Note: the PDK is modified. The flow below ran on IHP SG13G2 with a modified .lib file, in which the cells' delays, pin capacitances and power were randomly rescaled. The results are therefore not those of the original IHP SG13G2. The other PDK files (.lef, .gds, wire RC) are unchanged.

<file path="src/rtl/lut_bank_pkg.sv">
// Shared types and constants for the programmable truth-table bank.
package lut_bank_pkg;

  typedef enum logic [0:0] {StIdle, StSweep} state_e;

  localparam int unsigned NInDefault = 4;
  localparam int unsigned NChDefault = 10;

  function automatic int unsigned tbl_width(input int unsigned n);
    return 2 ** n;
  endfunction

endpackage

</file>
<file path="src/rtl/lut_bank_ch.sv">
// One channel of the truth-table bank: a TW-bit table register and its index mux.
module lut_bank_ch
  import lut_bank_pkg::*;
#(
  parameter int unsigned N_IN = NInDefault,
  localparam int unsigned TW  = tbl_width(N_IN)
) (
  input  logic            clk_i,
  input  logic            rst_ni,
  input  logic            we_i,
  input  logic [TW-1:0]   data_i,
  input  logic [N_IN-1:0] idx_i,
  output logic            bit_o
);

  logic [TW-1:0] tbl_q;

  always_ff @(posedge clk_i or negedge rst_ni) begin
    if (!rst_ni) begin
      tbl_q <= '0;
    end else if (we_i) begin
      tbl_q <= data_i;
    end
  end

  // Reads the pre-write table, so a same-cycle eval sees the old function.
  assign bit_o = tbl_q[idx_i];

endmodule

</file>
<file path="src/rtl/lut_bank.sv">
// Registered bank of N_CH programmable N_IN-input Boolean functions.
// Optional sweep engine enabled by defining LUT_BANK_SWEEP_EN.
module lut_bank
  import lut_bank_pkg::*;
#(
  parameter int unsigned N_IN = NInDefault,
  parameter int unsigned N_CH = NChDefault,
  localparam int unsigned TW  = tbl_width(N_IN),
  localparam int unsigned CW  = (N_CH > 1) ? $clog2(N_CH) : 1
) (
  input  logic            clk_i,
  input  logic            rst_ni,
  input  logic            cfg_valid_i,
  output logic            cfg_ready_o,
  input  logic [CW-1:0]   cfg_ch_i,
  input  logic [TW-1:0]   cfg_data_i,
  output logic            cfg_err_o,
  input  logic            in_valid_i,
  output logic            in_ready_o,
  input  logic [N_IN-1:0] in_vec_i,
  output logic            out_valid_o,
  input  logic            out_ready_i,
  output logic [N_CH-1:0] out_vec_o,
  output logic [N_IN-1:0] out_idx_o,
  input  logic            sweep_start_i,
  output logic            sweep_busy_o,
  output logic            sweep_done_o
);

  logic            idle;
  logic            out_free;
  logic            cfg_fire;
  logic            eval_fire;
  logic            sweep_load;
  logic            load;
  logic [N_IN-1:0] sweep_idx;
  logic [N_IN-1:0] idx_sel;
  logic [N_CH-1:0] ch_bits;

  logic            out_valid_q;
  logic [N_CH-1:0] out_vec_q;
  logic [N_IN-1:0] out_idx_q;
  logic            cfg_err_q;

  assign out_free    = !out_valid_q || out_ready_i;
  assign cfg_ready_o = idle;
  assign in_ready_o  = idle && out_free;
  assign cfg_fire    = cfg_valid_i && cfg_ready_o;
  assign eval_fire   = in_valid_i && in_ready_o;
  assign load        = eval_fire || sweep_load;
  assign idx_sel     = sweep_load ? sweep_idx : in_vec_i;

`ifdef LUT_BANK_SWEEP_EN
  state_e          state_q, state_d;
  logic [N_IN-1:0] cnt_q, cnt_d;
  logic            wrapped_q, wrapped_d;
  logic            done_q, done_d;

  always_comb begin
    state_d    = state_q;
    cnt_d      = cnt_q;
    wrapped_d  = wrapped_q;
    done_d     = 1'b0;
    sweep_load = 1'b0;
    unique case (state_q)
      StIdle: begin
        if (sweep_start_i) begin
          state_d   = StSweep;
          cnt_d     = '0;
          wrapped_d = 1'b0;
        end
      end
      StSweep: begin
        // wrapped_q marks that index TW-1 is loaded and only its acceptance remains.
        if (!wrapped_q) begin
          if (out_free) begin
            sweep_load = 1'b1;
            cnt_d      = cnt_q + 1'b1;
            wrapped_d  = &cnt_q;
          end
        end else if (out_valid_q && out_ready_i) begin
          state_d   = StIdle;
          wrapped_d = 1'b0;
          done_d    = 1'b1;
        end
      end
      default: state_d = StIdle;
    endcase
  end

  always_ff @(posedge clk_i or negedge rst_ni) begin
    if (!rst_ni) begin
      state_q   <= StIdle;
      cnt_q     <= '0;
      wrapped_q <= 1'b0;
      done_q    <= 1'b0;
    end else begin
      state_q   <= state_d;
      cnt_q     <= cnt_d;
      wrapped_q <= wrapped_d;
      done_q    <= done_d;
    end
  end

  assign idle         = (state_q == StIdle);
  assign sweep_idx    = cnt_q;
  assign sweep_busy_o = (state_q == StSweep);
  assign sweep_done_o = done_q;
`else
  logic unused_sweep_start;

  assign unused_sweep_start = sweep_start_i;
  assign idle               = 1'b1;
  assign sweep_load         = 1'b0;
  assign sweep_idx          = '0;
  assign sweep_busy_o       = 1'b0;
  assign sweep_done_o       = 1'b0;
`endif

  for (genvar c = 0; c < N_CH; c++) begin : g_ch
    lut_bank_ch #(
      .N_IN(N_IN)
    ) u_ch (
      .clk_i (clk_i),
      .rst_ni(rst_ni),
      .we_i  (cfg_fire && (32'(cfg_ch_i) == c)),
      .data_i(cfg_data_i),
      .idx_i (idx_sel),
      .bit_o (ch_bits[c])
    );
  end

  always_ff @(posedge clk_i or negedge rst_ni) begin
    if (!rst_ni) begin
      out_valid_q <= 1'b0;
      out_vec_q   <= '0;
      out_idx_q   <= '0;
      cfg_err_q   <= 1'b0;
    end else begin
      cfg_err_q <= cfg_fire && (32'(cfg_ch_i) >= N_CH);
      if (load) begin
        out_valid_q <= 1'b1;
        out_vec_q   <= ch_bits;
        out_idx_q   <= idx_sel;
      end else if (out_ready_i) begin
        out_valid_q <= 1'b0;
      end
    end
  end

  assign out_valid_o = out_valid_q;
  assign out_vec_o   = out_vec_q;
  assign out_idx_o   = out_idx_q;
  assign cfg_err_o   = cfg_err_q;

endmodule

</file>
<file path="config.mk">
export PLATFORM = ihp-sg13g2
export DESIGN_NAME = lut_bank
export DESIGN_NICKNAME = d
export VERILOG_FILES = /design/src/rtl/lut_bank_pkg.sv /design/src/rtl/lut_bank_ch.sv /design/src/rtl/lut_bank.sv
export SDC_FILE = /design/constraint.sdc
export NUM_CORES = 1
export LEC_CHECK = 0
export ABC_AREA = 1
export BUFFER_PORTS_ARGS = -buffer_cell sg13g2_buf_2
export CAP_MARGIN = 20
export CORE_ASPECT_RATIO = 0.8
export CORE_UTILIZATION = 40
export DETAILED_ROUTE_END_ITERATION = 10
export LIB_FILES = /design/modified/sg13g2_stdcell_typ_1p20V_25C.lib
export SLEW_MARGIN = 20
export SYNTH_ARGS = -nofsm -noshare
export SYNTH_HDL_FRONTEND = slang
export SYNTH_SLANG_ARGS = --single-unit
</file>
<file path="constraint.sdc">
create_clock -name clk_i -period 1.2 [get_ports clk_i]
set_input_delay 0.24 -clock clk_i [delete_from_list [all_inputs] [get_ports clk_i]]
set_output_delay 0.24 -clock clk_i [all_outputs]
set_load 0.03 [all_outputs]
</file>
<file path="ihp-sg13g2_excerpts/config.mk">
# From ihp-sg13g2/config.mk (excerpt)
# The design's config.mk overrides what is set with ?=.
export DONT_USE_CELLS += \
sg13g2_lgcp_1 \
sg13g2_sighold \
sg13g2_slgcp_1 \
sg13g2_dfrbp_2
export IO_PLACER_V ?= Metal2
export IO_PLACER_H ?= Metal3
export CORE_MARGIN ?= 17.5
export PLACE_DENSITY ?= 0.65
export MIN_ROUTING_LAYER    ?= Metal2
export MAX_ROUTING_LAYER    ?= Metal5
</file>
<file path="ihp-sg13g2_excerpts/tech.lef">
# From ihp-sg13g2/lef/sg13g2_tech.lef (excerpt)
LAYER Metal2
  TYPE ROUTING ;
  DIRECTION VERTICAL ;
  PITCH 0.48 ;
  WIDTH 0.20 ;
END Metal2
LAYER Metal3
  TYPE ROUTING ;
  DIRECTION HORIZONTAL ;
  PITCH 0.42 ;
  WIDTH 0.20 ;
END Metal3
LAYER Metal4
  TYPE ROUTING ;
  DIRECTION VERTICAL ;
  PITCH 0.48 ;
  WIDTH 0.20 ;
END Metal4
LAYER Metal5
  TYPE ROUTING ;
  DIRECTION HORIZONTAL ;
  PITCH 0.42 ;
  WIDTH 0.20 ;
END Metal5
# From ihp-sg13g2/lef/sg13g2_stdcell.lef (excerpt)
SITE CoreSite
  CLASS CORE ;
  SIZE 0.48 BY 3.78 ;
END CoreSite
</file>
<file path="ihp-sg13g2_excerpts/setRC.tcl">
# From ihp-sg13g2/setRC.tcl (excerpt)
# kohm/um and pF/um, for estimates until the routed wires are extracted.
set_layer_rc -layer Metal2 -resistance 2.53519E-03 -capacitance 1.69121E-04
set_layer_rc -layer Metal3 -resistance 1.54329E-03 -capacitance 1.82832E-04
set_layer_rc -layer Metal4 -resistance 6.31424E-04 -capacitance 1.66454E-04
set_layer_rc -layer Metal5 -resistance 6.84051E-04 -capacitance 8.57431E-05
set_wire_rc -signal -resistance 2.07259E-03 -capacitance 1.73072E-04
set_wire_rc -clock -resistance 2.48603E-03 -capacitance 1.44812E-04
</file>
<file path="ihp-sg13g2_excerpts/modified/cells.lib">
/* modified .lib (not the original values) */
/* An excerpt, not the whole library; the values are the modified ones that the flow read. Cells:
   for some kinds of gate, the type with the most instances after synthesis of the first run. Some
   cells of the worst setup path after synthesis of the first run are included. Delay tables are
   given for some arcs of that path, cut to the rows and columns near its slews and loads. Of an
   arc's conditions, only those that set its delay on the path are kept. Further tables are
   examples, with their first few index points only. Everything else is left out. */
/* /design/modified/sg13g2_stdcell_typ_1p20V_25C.lib (modified) */
library (sg13g2_stdcell_typ_1p20V_25C) {
  delay_model : table_lookup;
  capacitive_load_unit (1,pf);
  leakage_power_unit : "1pW";
  time_unit : "1ns";
  voltage_unit : "1V";
  nom_voltage : 1.2;
  power_lut_template (POWER_7x7ds1) {
    variable_1 : input_transition_time;
    variable_2 : total_output_net_capacitance;
  }
  lu_table_template (TIMING_DELAY_7x7ds1) {
    variable_1 : input_net_transition;
    variable_2 : total_output_net_capacitance;
  }
  power_lut_template (passive_POWER_7x1ds1) {
    variable_1 : input_transition_time;
  }
  cell (sg13g2_a21o_1) {
    area : 12.7008;
    pin (X) {
      direction : "output";
      function : "((A1*A2)+B1)";
      timing () {
        related_pin : "A2";
        timing_sense : positive_unate;
        timing_type : combinational;
        when : "!B1";
        cell_rise (TIMING_DELAY_7x7ds1) {
          index_1 ("0.0186, 0.0966");
          index_2 ("0.001, 0.0234, 0.039");
          values ( \
            "0.144821, 0.265525, 0.340603", \
            "0.201628, 0.323057, 0.398129" \
          );
        }
      }
    }
    pin (A1) {
      direction : "input";
      capacitance : 0.00298934;
    }
    pin (A2) {
      direction : "input";
      capacitance : 0.00308807;
    }
    pin (B1) {
      direction : "input";
      capacitance : 0.00289479;
    }
  }
  cell (sg13g2_a21oi_1) {
    area : 9.072;
    cell_leakage_power : 88.1473;
    pin (Y) {
      direction : "output";
      function : "!((A1*A2)+B1)";
    }
    pin (A1) {
      direction : "input";
      capacitance : 0.00331531;
    }
    pin (A2) {
      direction : "input";
      capacitance : 0.00335444;
    }
    pin (B1) {
      direction : "input";
      capacitance : 0.00316612;
    }
  }
  cell (sg13g2_and2_1) {
    area : 9.072;
    cell_leakage_power : 151.371;
    pin (X) {
      direction : "output";
      function : "(A*B)";
      timing () {
        related_pin : "A";
        timing_sense : positive_unate;
        timing_type : combinational;
        cell_rise (TIMING_DELAY_7x7ds1) {
          index_1 ("0.0186, 0.0966");
          index_2 ("0.001, 0.0234, 0.039");
          values ( \
            "0.0755791, 0.153993, 0.203815", \
            "0.112275, 0.191799, 0.241534" \
          );
        }
      }
    }
    pin (A) {
      direction : "input";
      capacitance : 0.00256799;
    }
    pin (B) {
      direction : "input";
      capacitance : 0.00256148;
    }
  }
  cell (sg13g2_buf_2) {
    area : 9.072;
    cell_leakage_power : 161.575;
    pin (X) {
      direction : "output";
      function : "A";
      timing () {
        related_pin : "A";
        timing_sense : positive_unate;
        timing_type : combinational;
        cell_rise (TIMING_DELAY_7x7ds1) {
          index_1 ("0.0186, 0.0966, 0.174");
          index_2 ("0.001, 0.0468, 0.078");
          values ( \
            "0.0594324, 0.133774, 0.180165", \
            "0.0991189, 0.174606, 0.220946", \
            "0.124797, 0.201855, 0.248266" \
          );
        }
      }
    }
    pin (A) {
      direction : "input";
      capacitance : 0.00217399;
    }
  }
  cell (sg13g2_dfrbpq_1) {
    area : 48.9888;
    cell_leakage_power : 541.147;
    pin (Q) {
      direction : "output";
      function : "IQ";
      timing () {
        related_pin : "CLK";
        timing_sense : non_unate;
        timing_type : rising_edge;
        cell_rise (TIMING_DELAY_7x7ds1) {
          index_1 ("0.0186, 0.0966, 0.174");
          index_2 ("0.0234, 0.039");
          values ( \
            "0.383292, 0.458229", \
            "0.449284, 0.524422", \
            "0.493482, 0.568601" \
          );
        }
      }
    }
    pin (CLK) {
      direction : "input";
      capacitance : 0.00329592;
      internal_power () {
        rise_power (passive_POWER_7x1ds1) {
          index_1 ("0.0186, 0.0966");
          values ( \
            "0.0140294, 0.0135388" \
          );
        }
      }
    }
    pin (D) {
      direction : "input";
      capacitance : 0.00168935;
    }
    pin (RESET_B) {
      direction : "input";
      capacitance : 0.00605313;
    }
    ff (IQ,IQN) {
      clear : "RESET_B'";
      clocked_on : "CLK";
      next_state : "D";
    }
  }
  cell (sg13g2_inv_1) {
    area : 5.4432;
    cell_leakage_power : 45.9923;
    pin (Y) {
      direction : "output";
      function : "!(A)";
    }
    pin (A) {
      direction : "input";
      capacitance : 0.00367034;
    }
  }
  cell (sg13g2_inv_4) {
    area : 10.8864;
    pin (Y) {
      direction : "output";
      function : "!(A)";
      timing () {
        related_pin : "A";
        timing_sense : negative_unate;
        timing_type : combinational;
        cell_fall (TIMING_DELAY_7x7ds1) {
          index_1 ("0.0186, 0.0966, 0.174");
          index_2 ("0.001, 0.0936, 0.156");
          values ( \
            "0.0253728, 0.112498, 0.166831", \
            "0.0498893, 0.183576, 0.242683", \
            "0.0622969, 0.236538, 0.306333" \
          );
        }
      }
    }
    pin (A) {
      direction : "input";
      capacitance : 0.014363;
    }
  }
  cell (sg13g2_mux2_1) {
    area : 18.144;
    cell_leakage_power : 197.071;
    pin (X) {
      direction : "output";
      function : "(!S*A0)+(S*A1)";
      timing () {
        related_pin : "A0";
        timing_sense : positive_unate;
        timing_type : combinational;
        cell_rise (TIMING_DELAY_7x7ds1) {
          index_1 ("0.0186, 0.0966, 0.174");
          index_2 ("0.001, 0.0234");
          values ( \
            "0.0925374, 0.175255", \
            "0.134134, 0.217242", \
            "0.162441, 0.246594" \
          );
        }
      }
    }
    pin (A0) {
      direction : "input";
      capacitance : 0.00291958;
    }
    pin (A1) {
      direction : "input";
      capacitance : 0.00302884;
    }
    pin (S) {
      direction : "input";
      capacitance : 0.00530283;
    }
  }
  cell (sg13g2_nand2_1) {
    area : 7.2576;
    cell_leakage_power : 68.2463;
    pin (Y) {
      direction : "output";
      function : "!(A*B)";
      internal_power () {
        related_pin : "B";
        rise_power (POWER_7x7ds1) {
          index_1 ("0.0186, 0.0966");
          index_2 ("0.001, 0.0234, 0.039");
          values ( \
            "0.00249359, 0.0026822, 0.00265065", \
            "0.00229858, 0.00250818, 0.00251482" \
          );
        }
      }
    }
    pin (A) {
      direction : "input";
      capacitance : 0.00331882;
    }
    pin (B) {
      direction : "input";
      capacitance : 0.00342484;
    }
  }
  cell (sg13g2_nand2_2) {
    area : 10.8864;
    pin (Y) {
      direction : "output";
      function : "!(A*B)";
      timing () {
        related_pin : "A";
        timing_sense : negative_unate;
        timing_type : combinational;
        cell_rise (TIMING_DELAY_7x7ds1) {
          index_1 ("0.0186, 0.0966");
          index_2 ("0.001, 0.0468, 0.078");
          values ( \
            "0.0304628, 0.129173, 0.193798", \
            "0.0580681, 0.192734, 0.259603" \
          );
        }
      }
    }
    pin (A) {
      direction : "input";
      capacitance : 0.00643036;
    }
    pin (B) {
      direction : "input";
      capacitance : 0.0065701;
    }
  }
  cell (sg13g2_nor2_1) {
    area : 7.2576;
    cell_leakage_power : 79.6066;
    pin (Y) {
      direction : "output";
      function : "!(A+B)";
    }
    pin (A) {
      direction : "input";
      capacitance : 0.00331434;
    }
    pin (B) {
      direction : "input";
      capacitance : 0.00318178;
    }
  }
  cell (sg13g2_nor2b_2) {
    area : 12.7008;
    pin (Y) {
      direction : "output";
      function : "!(A+!B_N)";
      timing () {
        related_pin : "B_N";
        timing_sense : positive_unate;
        timing_type : combinational;
        cell_rise (TIMING_DELAY_7x7ds1) {
          index_1 ("0.174, 0.3294");
          index_2 ("0.001, 0.0468, 0.078");
          values ( \
            "0.184379, 0.361616, 0.478678", \
            "0.232565, 0.41188, 0.528992" \
          );
        }
      }
    }
    pin (A) {
      direction : "input";
      capacitance : 0.0061821;
    }
    pin (B_N) {
      direction : "input";
      capacitance : 0.00292171;
    }
  }
  cell (sg13g2_o21ai_1) {
    area : 9.072;
    cell_leakage_power : 84.8488;
    pin (Y) {
      direction : "output";
      function : "!((A1+A2)*B1)";
      timing () {
        related_pin : "A1";
        timing_sense : negative_unate;
        timing_type : combinational;
        cell_rise (TIMING_DELAY_7x7ds1) {
          index_1 ("0.0186, 0.0966, 0.174");
          index_2 ("0.001, 0.0234");
          values ( \
            "0.0634994, 0.212446", \
            "0.0905809, 0.24323", \
            "0.10819, 0.269577" \
          );
        }
      }
      internal_power () {
        related_pin : "B1";
        rise_power (POWER_7x7ds1) {
          index_1 ("0.0186, 0.0966, 0.174");
          index_2 ("0.001, 0.0234, 0.039");
          values ( \
            "0.00234755, 0.00305944, 0.00304888", \
            "0.00213496, 0.00273227, 0.00278629", \
            "0.00234049, 0.00253175, 0.00272076" \
          );
        }
      }
    }
    pin (A1) {
      direction : "input";
      capacitance : 0.00387728;
    }
    pin (A2) {
      direction : "input";
      capacitance : 0.00384169;
    }
    pin (B1) {
      direction : "input";
      capacitance : 0.00369107;
    }
  }
  cell (sg13g2_tiehi) {
    area : 7.2576;
    cell_leakage_power : 33.6783;
    pin (L_HI) {
      direction : "output";
      function : "1";
    }
  }
}
</file>
# results with the modified .lib
### Use of the excerpt's cells after synthesis of the first run

Cells by type
* o21ai_1: number 286, area of all instances 2594.6 µm²
* dfrbpq_1: number 176, area of all instances 8622.0 µm²
* nand2_1: number 175, area of all instances 1270.1 µm²
* nor2_1: number 67, area of all instances 486.3 µm²
* inv_1: number 56, area of all instances 304.8 µm²
* buf_2: number 37, area of all instances 335.7 µm²
* a21oi_1: number 32, area of all instances 290.3 µm²
* and2_1: number 15, area of all instances 136.1 µm²
* nand2_2: number 5, area of all instances 54.4 µm²
* a21o_1: number 2, area of all instances 25.4 µm²
* inv_4: number 2, area of all instances 21.8 µm²
* mux2_1: number 1, area of all instances 18.1 µm²
* nor2b_2: number 1, area of all instances 12.7 µm²
* tiehi: number 1, area of all instances 7.3 µm²
* other types (13): number 99, area of all instances 1110.4 µm²
* total: number 955, area of all instances 15289.9 µm²

### Worst setup path after synthesis of the first run, arc by arc

OpenSTA, ideal clock, no wires.

* path type: register to register
* launch clock arrival: 0.0000 ns

Arcs
* dfrbpq_1: arc CLK -> Q, edges rise -> rise, input slew 0.0000 ns, fanout 2, load capacitance 0.0330 pF, cell delay 0.4135 ns, arrival at the output 0.4135 ns
* nor2b_2: arc B_N -> Y, edges rise -> rise, input slew 0.2447 ns, fanout 1, load capacitance 0.0146 pF, cell delay 0.2593 ns, arrival at the output 0.6728 ns
* inv_4: arc A -> Y, edges rise -> fall, input slew 0.1060 ns, fanout 3, load capacitance 0.0396 pF, cell delay 0.1092 ns, arrival at the output 0.7820 ns
* nand2_2: arc A -> Y, edges fall -> rise, input slew 0.0788 ns, fanout 8, load capacitance 0.0355 pF, cell delay 0.1471 ns, arrival at the output 0.9290 ns
* buf_2: arc A -> X, edges rise -> rise, input slew 0.1324 ns, fanout 10, load capacitance 0.0353 pF, cell delay 0.1681 ns, arrival at the output 1.0972 ns
* a21o_1: arc A2 -> X, edges rise -> rise, input slew 0.0889 ns, fanout 1, load capacitance 0.0017 pF, cell delay 0.1997 ns, arrival at the output 1.2968 ns

* arrival time: 1.2968 ns
* data required time: 0.9824 ns
* setup slack: -0.3144 ns

# results with the modified .lib
==> flow_metrics.py, run 1 <==
metrics = {
    "clock_network": {
        "cts_root_buffer": "buf_8",
        "cts_tree": "done",
        "htreeDepth": 5,
        "clk_latency_ns": 0.38,
        "cts_buffer_depth": 3,
        "clk_pin_slew_ns": 0.03,
        "cts_sinks": 176,
        "postCtsHoldBufs": 0,
        "cts_buffers": 49,
    },
    "floorplanning": {
        "io_pins": 50,
        "die_h_um": 209.9,
        "taps": 0,
        "rows": 45,
        "core_mm2": 0.03707,
        "die_area_mm2": 0.05322,
        "die_w_um": 253.6,
        "start_util_pct": 41.25,
    },
    "routing": {
        "drc": 0,
        "final_antenna_net_count": 0,
        "wl_mm": 33.24,
        "avgRoutedWirePerCell_um": 26.46,
        "first_pass_iters": 4,
        "num_vias": 7382,
        "via_per_inst": 5.877,
        "drtIter0Drc": 379,
    },
    "yosys": {
        "synth-seq-cells": 176,
        "synthesis.area_mm2": 0.01529,
        "ys_warn_count": 1,
        "ys_types": 27,
        "syn_inst": 955,
        "syn_avg_cell_area_um2": 16.01,
        "synth-seq-area-share_pct": 56.39,
    },
    "placement": {
        "routabilityCongestion": 0.4720,
        "port_buffers": 45,
        "dp.cells": 1182,
        "hpwl_mm": 25.35,
        "place_ws_ns": -0.3374,
        "dpl_cell_area_mm2": 0.01692,
    },
    "timing": {
        "worst_pin_slew_ns": 0.2728,
        "finClkSkew_ns": 0.007960,
        "fin_ws_ns": -0.1754,
        "drv_fanout": 1,
        "max_freq_ghz": 0.7270,
        "fin_tns_setup_ns": -1.909,
        "setup_viol": 15,
        "drv_slew": 0,
        "hold_violations": 0,
        "period_needed_ns": 1.375,
        "rsz0062_at_grt": "true",
        "slew_headroom_pct": 89.12,
        "min_period_over_period_pct": 114.6,
    },
    "layout": {
        "n_fill_cell": 2133,
        "fin_area_mm2": 0.01879,
        "area_delta_synth_final_pct": 22.90,
        "antenna_cells": 0,
        "nets": 1272,
        "drive_above_1_share_pct": 18.95,
        "final_core_util_pct": 50.70,
        "final_cells": 1256,
    },
    "worst_setup_path": {
        "cpPeakStageDelay_ns": 0.32,
        "cp-end-kind": "flop",
        "required_ns": 1.36,
        "cpMostUsedCell": "buf_1",
        "crit_type": "reg -> reg",
        "reg2reg_depth": 8,
        "cp-start-kind": "flop",
        "cp_data_arrival_time_ns": 1.54,
        "critPathLaunch": "out_valid_o$_DFFE_PN0P_",
        "crit_cells": 8,
        "cp_slowest_cell": "dfrbpq_2",
        "path_cells": "nor2b_2, inv_4, nand2_2, buf_1, buf_8, nor2_2, buf_1, a21o_1",
        "path_buf_inv": 4,
        "worstPathMaxFanout": 4,
        "cpLargestDelayFamily": "buffers and inverters",
        "r2r-start": "out_valid_o$_DFFE_PN0P_",
    },
    "global_routing": {
        "overflow": 0,
        "grt_pass1_vias": 7525,
        "grt_max_degree": 17,
        "gr-usage-all-layers_pct": 8.200,
        "grt_pass1_wl_mm": 50.69,
        "grt_antenna_before_repair": 0,
    },
    "run_status": {
        "status": "complete, but fails checks",
        "violations": "fanout limit, setup timing",
    },
    "worst_hold_path": {
        "whs_path_depth": 3,
        "hp-start": "cfg_data_i[15]",
        "hp-class": "in -> reg",
    },
    "power": {
        "ir_worst_vdd_mv": 12.06,
        "p_leak_nw": 818.2,
        "power.density_mw_per_mm2": 1066,
    },
    "flow_run": {
        "maxCapViolCount": 0,
    },
}
kinds of logic after synthesis:
kind of cell,share of synthesized area (%)
AND/OR/NAND/NOR,16.81
AO/OA/AOI/OAI,19.03
flip-flops,56.39
buffers and inverters,7.547
other,0.09493
multiplexers,0.1187
path summary, 6_finish.rpt:
check / endpoint / slack (ns)
setup / recovery: out_idx_o[1]$_DFFE_PN0P_ / -0.18
setup reg to reg: out_idx_o[1]$_DFFE_PN0P_ / -0.18
hold / removal: g_ch[8].u_ch.tbl_q[15]$_DFFE_PN0P_ / 0.16
hold reg to reg: g_ch[1].u_ch.tbl_q[12]$_DFFE_PN0P_ / 0.49
max in group asynchronous: g_ch[3].u_ch.tbl_q[14]$_DFFE_PN0P_ / 0.47
min in group asynchronous: g_ch[5].u_ch.tbl_q[15]$_DFFE_PN0P_ / 0.39
area by class of cell:
| cell class | count | area (µm²) | area share, % |
|---|---|---|---|
| clock buffers | 49 | 1504 | 8.004 |
| clock inverters | 16 | 87.09 | 0.4635 |
| inverters | 61 | 353.8 | 1.883 |
| multi-input cells | 646 | 5521 | 29.38 |
| flip-flops and latches | 176 | 8631 | 45.93 |
| tie cells | 3 | 21.77 | 0.1159 |
| repair buffers | 305 | 2673 | 14.22 |
timing repair:
| action | CTS | global route |
|---|---|---|
| setup buffers | 7 | 3 |
| resized for setup | 20 | 14 |
| endpoints found under the setup margin | 17 | 19 |
| pin swaps | 5 | 1 |
registers in the layout (all words and copies together) (netlist names):
signal	cells
out_idx_o	4
out_vec_o	10
out_valid_o	1
g_ch.u_ch.tbl_q	160
cfg_err_o	1
cell usage in the layout, fill, tap and decap left out, drive strengths merged:
cell type / netlist / final
o21ai: 286 / 286
tielo: 1 / 2
and3: 3 / 3
buf: 70 / 354
and2: 15 / 15
nand2: 180 / 180
nor2b: 22 / 22
dfrbpq: 176 / 176
a21o: 2 / 2
a21oi: 32 / 32
nand3: 6 / 6
nand2b: 7 / 7
mux2: 1 / 1
nor2: 71 / 71
inv: 61 / 77
tiehi: 1 / 1
nor3: 21 / 21
tightest hold or removal path, cell delays in order:
cell	delay, ns
buf_2	0.06
inv_1	0.09
o21ai_1	0.08
metrics by stage:
step / power [mW] / hold slack, ns
3_5_place_dp: 14.44 / 0.4748
4_1_cts: 20.02 / 0.1430
5_1_grt: 20.61 / 0.1722
2_1_floorplan: 13.72 / 0.4078
6_report: 20.03 / 0.1627
3_3_place_gp: 14.37 / 0.4637
per-layer routing:
metal	GRT usage (%)	vias up	routed length, µm
Metal4	0.1709	0	796
Metal1	-	3879	-
Metal2	18.98	3373	16520
Metal3	14.12	130	15920
Metal5	0	-	0
Yosys cell counts, drive strengths merged:
library cell	instances	share of area [%]
o21ai	286	17
nor3	21	1.3
and3	3	0.25
nor2	71	3.5
mux2	1	0.12
tielo	1	0.047
nand2b	7	0.52
dfrbpq	176	56
inv	61	2.3
nand3	6	0.36
buf	70	5.3
a21oi	32	1.9
a21o	2	0.17
and2	15	0.89
tiehi	1	0.047
nand2	180	8.7
nor2b	22	1.3
where the power goes:
part	switching (mW)	total (mW)	internal, mW
combinational	1.09	2.00	0.911
sequential	0.453	12.4	12.0
clock	1.99	5.60	3.61
total	3.53	20.0	16.5
(Power assumes the default switching activity.)
==> run 2: changes to the inputs <==
- TNS_END_PERCENT: not set -> 50
# results with the modified .lib
==> run 2 against run 1 <==
Compared with the run above:
- the run still ends with fanout limit, setup timing unresolved
- design area did not move
- global-route usage barely moved
- register-to-register slack worse by 0.02 ns
- final cell count stayed put
- flip-flop and latch count is the same
- maximum frequency shrank 1.1%
- clock power about the same
- via count up 0.34%
- total power is essentially flat
- clock skew about the same
- critical path depth increased by 1
- wire length barely moved
- critical endpoint is now out_vec_o[3]$_DFFE_PN0P_
- highest routed layer is now Metal5
==> flow_metrics.py, run 2 (same netlist as run 1, synthesis figures left out) <==
metrics = {
    "timing": {
        "finClkSkew_ns": 0.007584,
        "min_period_over_period_pct": 115.9,
        "setup_viol": 15,
        "period_needed_ns": 1.391,
        "hold_violations": 0,
        "slew_headroom_pct": 89.53,
        "worst_pin_slew_ns": 0.2626,
        "fin_ws_ns": -0.1908,
        "drv_fanout": 1,
        "drv_slew": 0,
        "rsz0062_at_grt": "true",
        "max_freq_ghz": 0.7190,
        "holdWs_ns": 0.1641,
    },
    "routing": {
        "avgRoutedWirePerCell_um": 26.45,
        "final_antenna_net_count": 0,
        "wl_mm": 33.22,
        "num_vias": 7407,
        "via_per_inst": 5.897,
        "drtIter0Drc": 344,
        "drc": 0,
        "first_pass_iters": 4,
    },
    "floorplanning": {
        "die_h_um": 209.9,
        "die_area_mm2": 0.05322,
        "die_w_um": 253.6,
        "core_mm2": 0.03707,
        "taps": 0,
        "start_util_pct": 41.25,
        "io_pins": 50,
        "rows": 45,
    },
    "clock_network": {
        "htreeDepth": 5,
        "clk_pin_slew_ns": 0.03,
        "cts_sinks": 176,
        "cts_root_buffer": "buf_8",
        "clk_latency_ns": 0.38,
        "cts_buffers": 49,
        "cts_tree": "done",
        "cts_buffer_depth": 3,
    },
    "worst_setup_path": {
        "path_buf_inv": 4,
        "cp_data_arrival_time_ns": 1.56,
        "crit_type": "reg -> reg",
        "required_ns": 1.37,
        "cp_slowest_cell": "dfrbpq_2",
        "cpPeakStageDelay_ns": 0.31,
        "cp-end-kind": "flop",
        "cpLargestDelayFamily": "simple AND/OR/NAND/NOR gates",
        "worstPathMaxFanout": 4,
        "path_cells": "nor2b_2, inv_4, nand2_2, buf_2, inv_4, buf_1, nand2_2, o21ai_1, nor2_1",
        "cp-start-kind": "flop",
    },
    "power": {
        "ir_worst_vdd_mv": 12.08,
        "p_switching_mw": 3.529,
        "power.share.switching_pct": 17.62,
        "pwr-share-clk_pct": 27.9,
        "pwr-share-seq_pct": 62.1,
        "p_comb_share_pct": 10.0,
        "p_int_mw": 16.50,
        "p_leak_nw": 818.2,
        "power.density_mw_per_mm2": 1066,
    },
    "layout": {
        "antenna_cells": 0,
        "fin_area_mm2": 0.01879,
        "area_delta_synth_final_pct": 22.90,
        "final_cell_mix": "o21ai_1 (286), nand2_1 (171), dfrbpq_1 (171)",
        "drive_above_1_share_pct": 18.95,
        "final_common_cell": "o21ai_1",
        "nets": 1272,
        "top_register": "g_ch.u_ch.tbl_q",
        "largest_register_ffs": 160,
    },
    "global_routing": {
        "gr-usage-all-layers_pct": 8.189,
        "grt_antenna_before_repair": 0,
        "grt_pass1_wl_mm": 50.62,
        "overflow": 0,
        "grt_pass1_vias": 7510,
        "grt_max_degree": 17,
    },
    "placement": {
        "port_buffers": 45,
        "dpl_cell_area_mm2": 0.01692,
        "hpwl_mm": 25.35,
        "place_ws_ns": -0.3374,
        "routabilityCongestion": 0.4720,
    },
    "run_status": {
        "status": "complete, but fails checks",
        "violations": "fanout limit, setup timing",
    },
    "worst_hold_path": {
        "hp-class": "in -> reg",
    },
    "flow_run": {
        "maxCapViolCount": 0,
    },
}
==> run 2: cell counts in the layout (fill, tap and decap cells not counted) <==
Identical to the previous run, type by type.
==> run 2: path summary, 6_finish.rpt <==
kind / startpoint / slack [ns] / endpoint / cells past startpoint
worst max-delay path: out_valid_o$_DFFE_PN0P_ / -0.19 / out_vec_o[3]$_DFFE_PN0P_ / 9
worst min-delay path: cfg_data_i[15] / 0.16 / g_ch[8].u_ch.tbl_q[15]$_DFFE_PN0P_ / 3
worst max register to register: out_valid_o$_DFFE_PN0P_ / -0.19 / out_vec_o[3]$_DFFE_PN0P_ / 9
worst min register to register: out_idx_o[2]$_DFFE_PN0P_ / 0.49 / out_idx_o[2]$_DFFE_PN0P_ / 2
max in group asynchronous: rst_ni / 0.47 / g_ch[3].u_ch.tbl_q[14]$_DFFE_PN0P_ / 3
min in group asynchronous: rst_ni / 0.38 / g_ch[5].u_ch.tbl_q[15]$_DFFE_PN0P_ / 2
==> run 2: layout make-up <==
type / count / area (µm²)
repair buffers: 305 / 2673
clock inverters: 16 / 87.09
tie cells: 3 / 21.77
fillers: 2130 / 18280
inverters: 61 / 353.8
clock buffers: 49 / 1504
multi-input cells: 646 / 5521
flip-flops and latches: 176 / 8631
==> run 2: power by group through the flow <==
stage	registers (mW)	clock network (mW)	logic [mW]
after floorplan	12.4	0	1.29
after global placement	12.5	0	1.88
after detailed placement	12.5	0	1.93
after CTS	12.4	5.61	1.97
after global routing	12.5	5.87	2.22
final	12.4	5.60	2.00
==> run 2: tightest hold or removal path, stage by stage <==
cell and delay, ns:
buf_2 0.06, inv_1 0.09, o21ai_1 0.08
==> run 2: per-stage QoR <==
| step | power [mW] | util (%) | instances | setup TNS [ns] |
|---|---|---|---|---|
| final | 20.03 | 50.70 | 1256 | -2.236 |
| after global routing | 20.61 | 50.70 | 1256 | -3.113 |
| after CTS | 20.00 | 50.25 | 1251 | -1.909 |
| after detailed placement | 14.44 | 45.64 | 1182 | -31.70 |
| after global placement | 14.37 | 45.64 | 1182 | -29.17 |
| after floorplan | 13.72 | - | 956 | -2.718 |
==> run 2: repair_timing <==
action                     4_1_cts  5_1_grt
resized for setup               17       14
setup buffers                    4        5
setup endpoints to repair       17       19
hold buffers                     0        0
pin swaps                        5        1
==> run 2: routing by layer <==
layer   vias up  global-route usage (%)  wire (µm)
Metal2     3422                   18.96      16740
Metal1     3879                       -          -
Metal3      104                   14.10      15920
Metal5        -                       0          7
Metal4        2                  0.1709        553
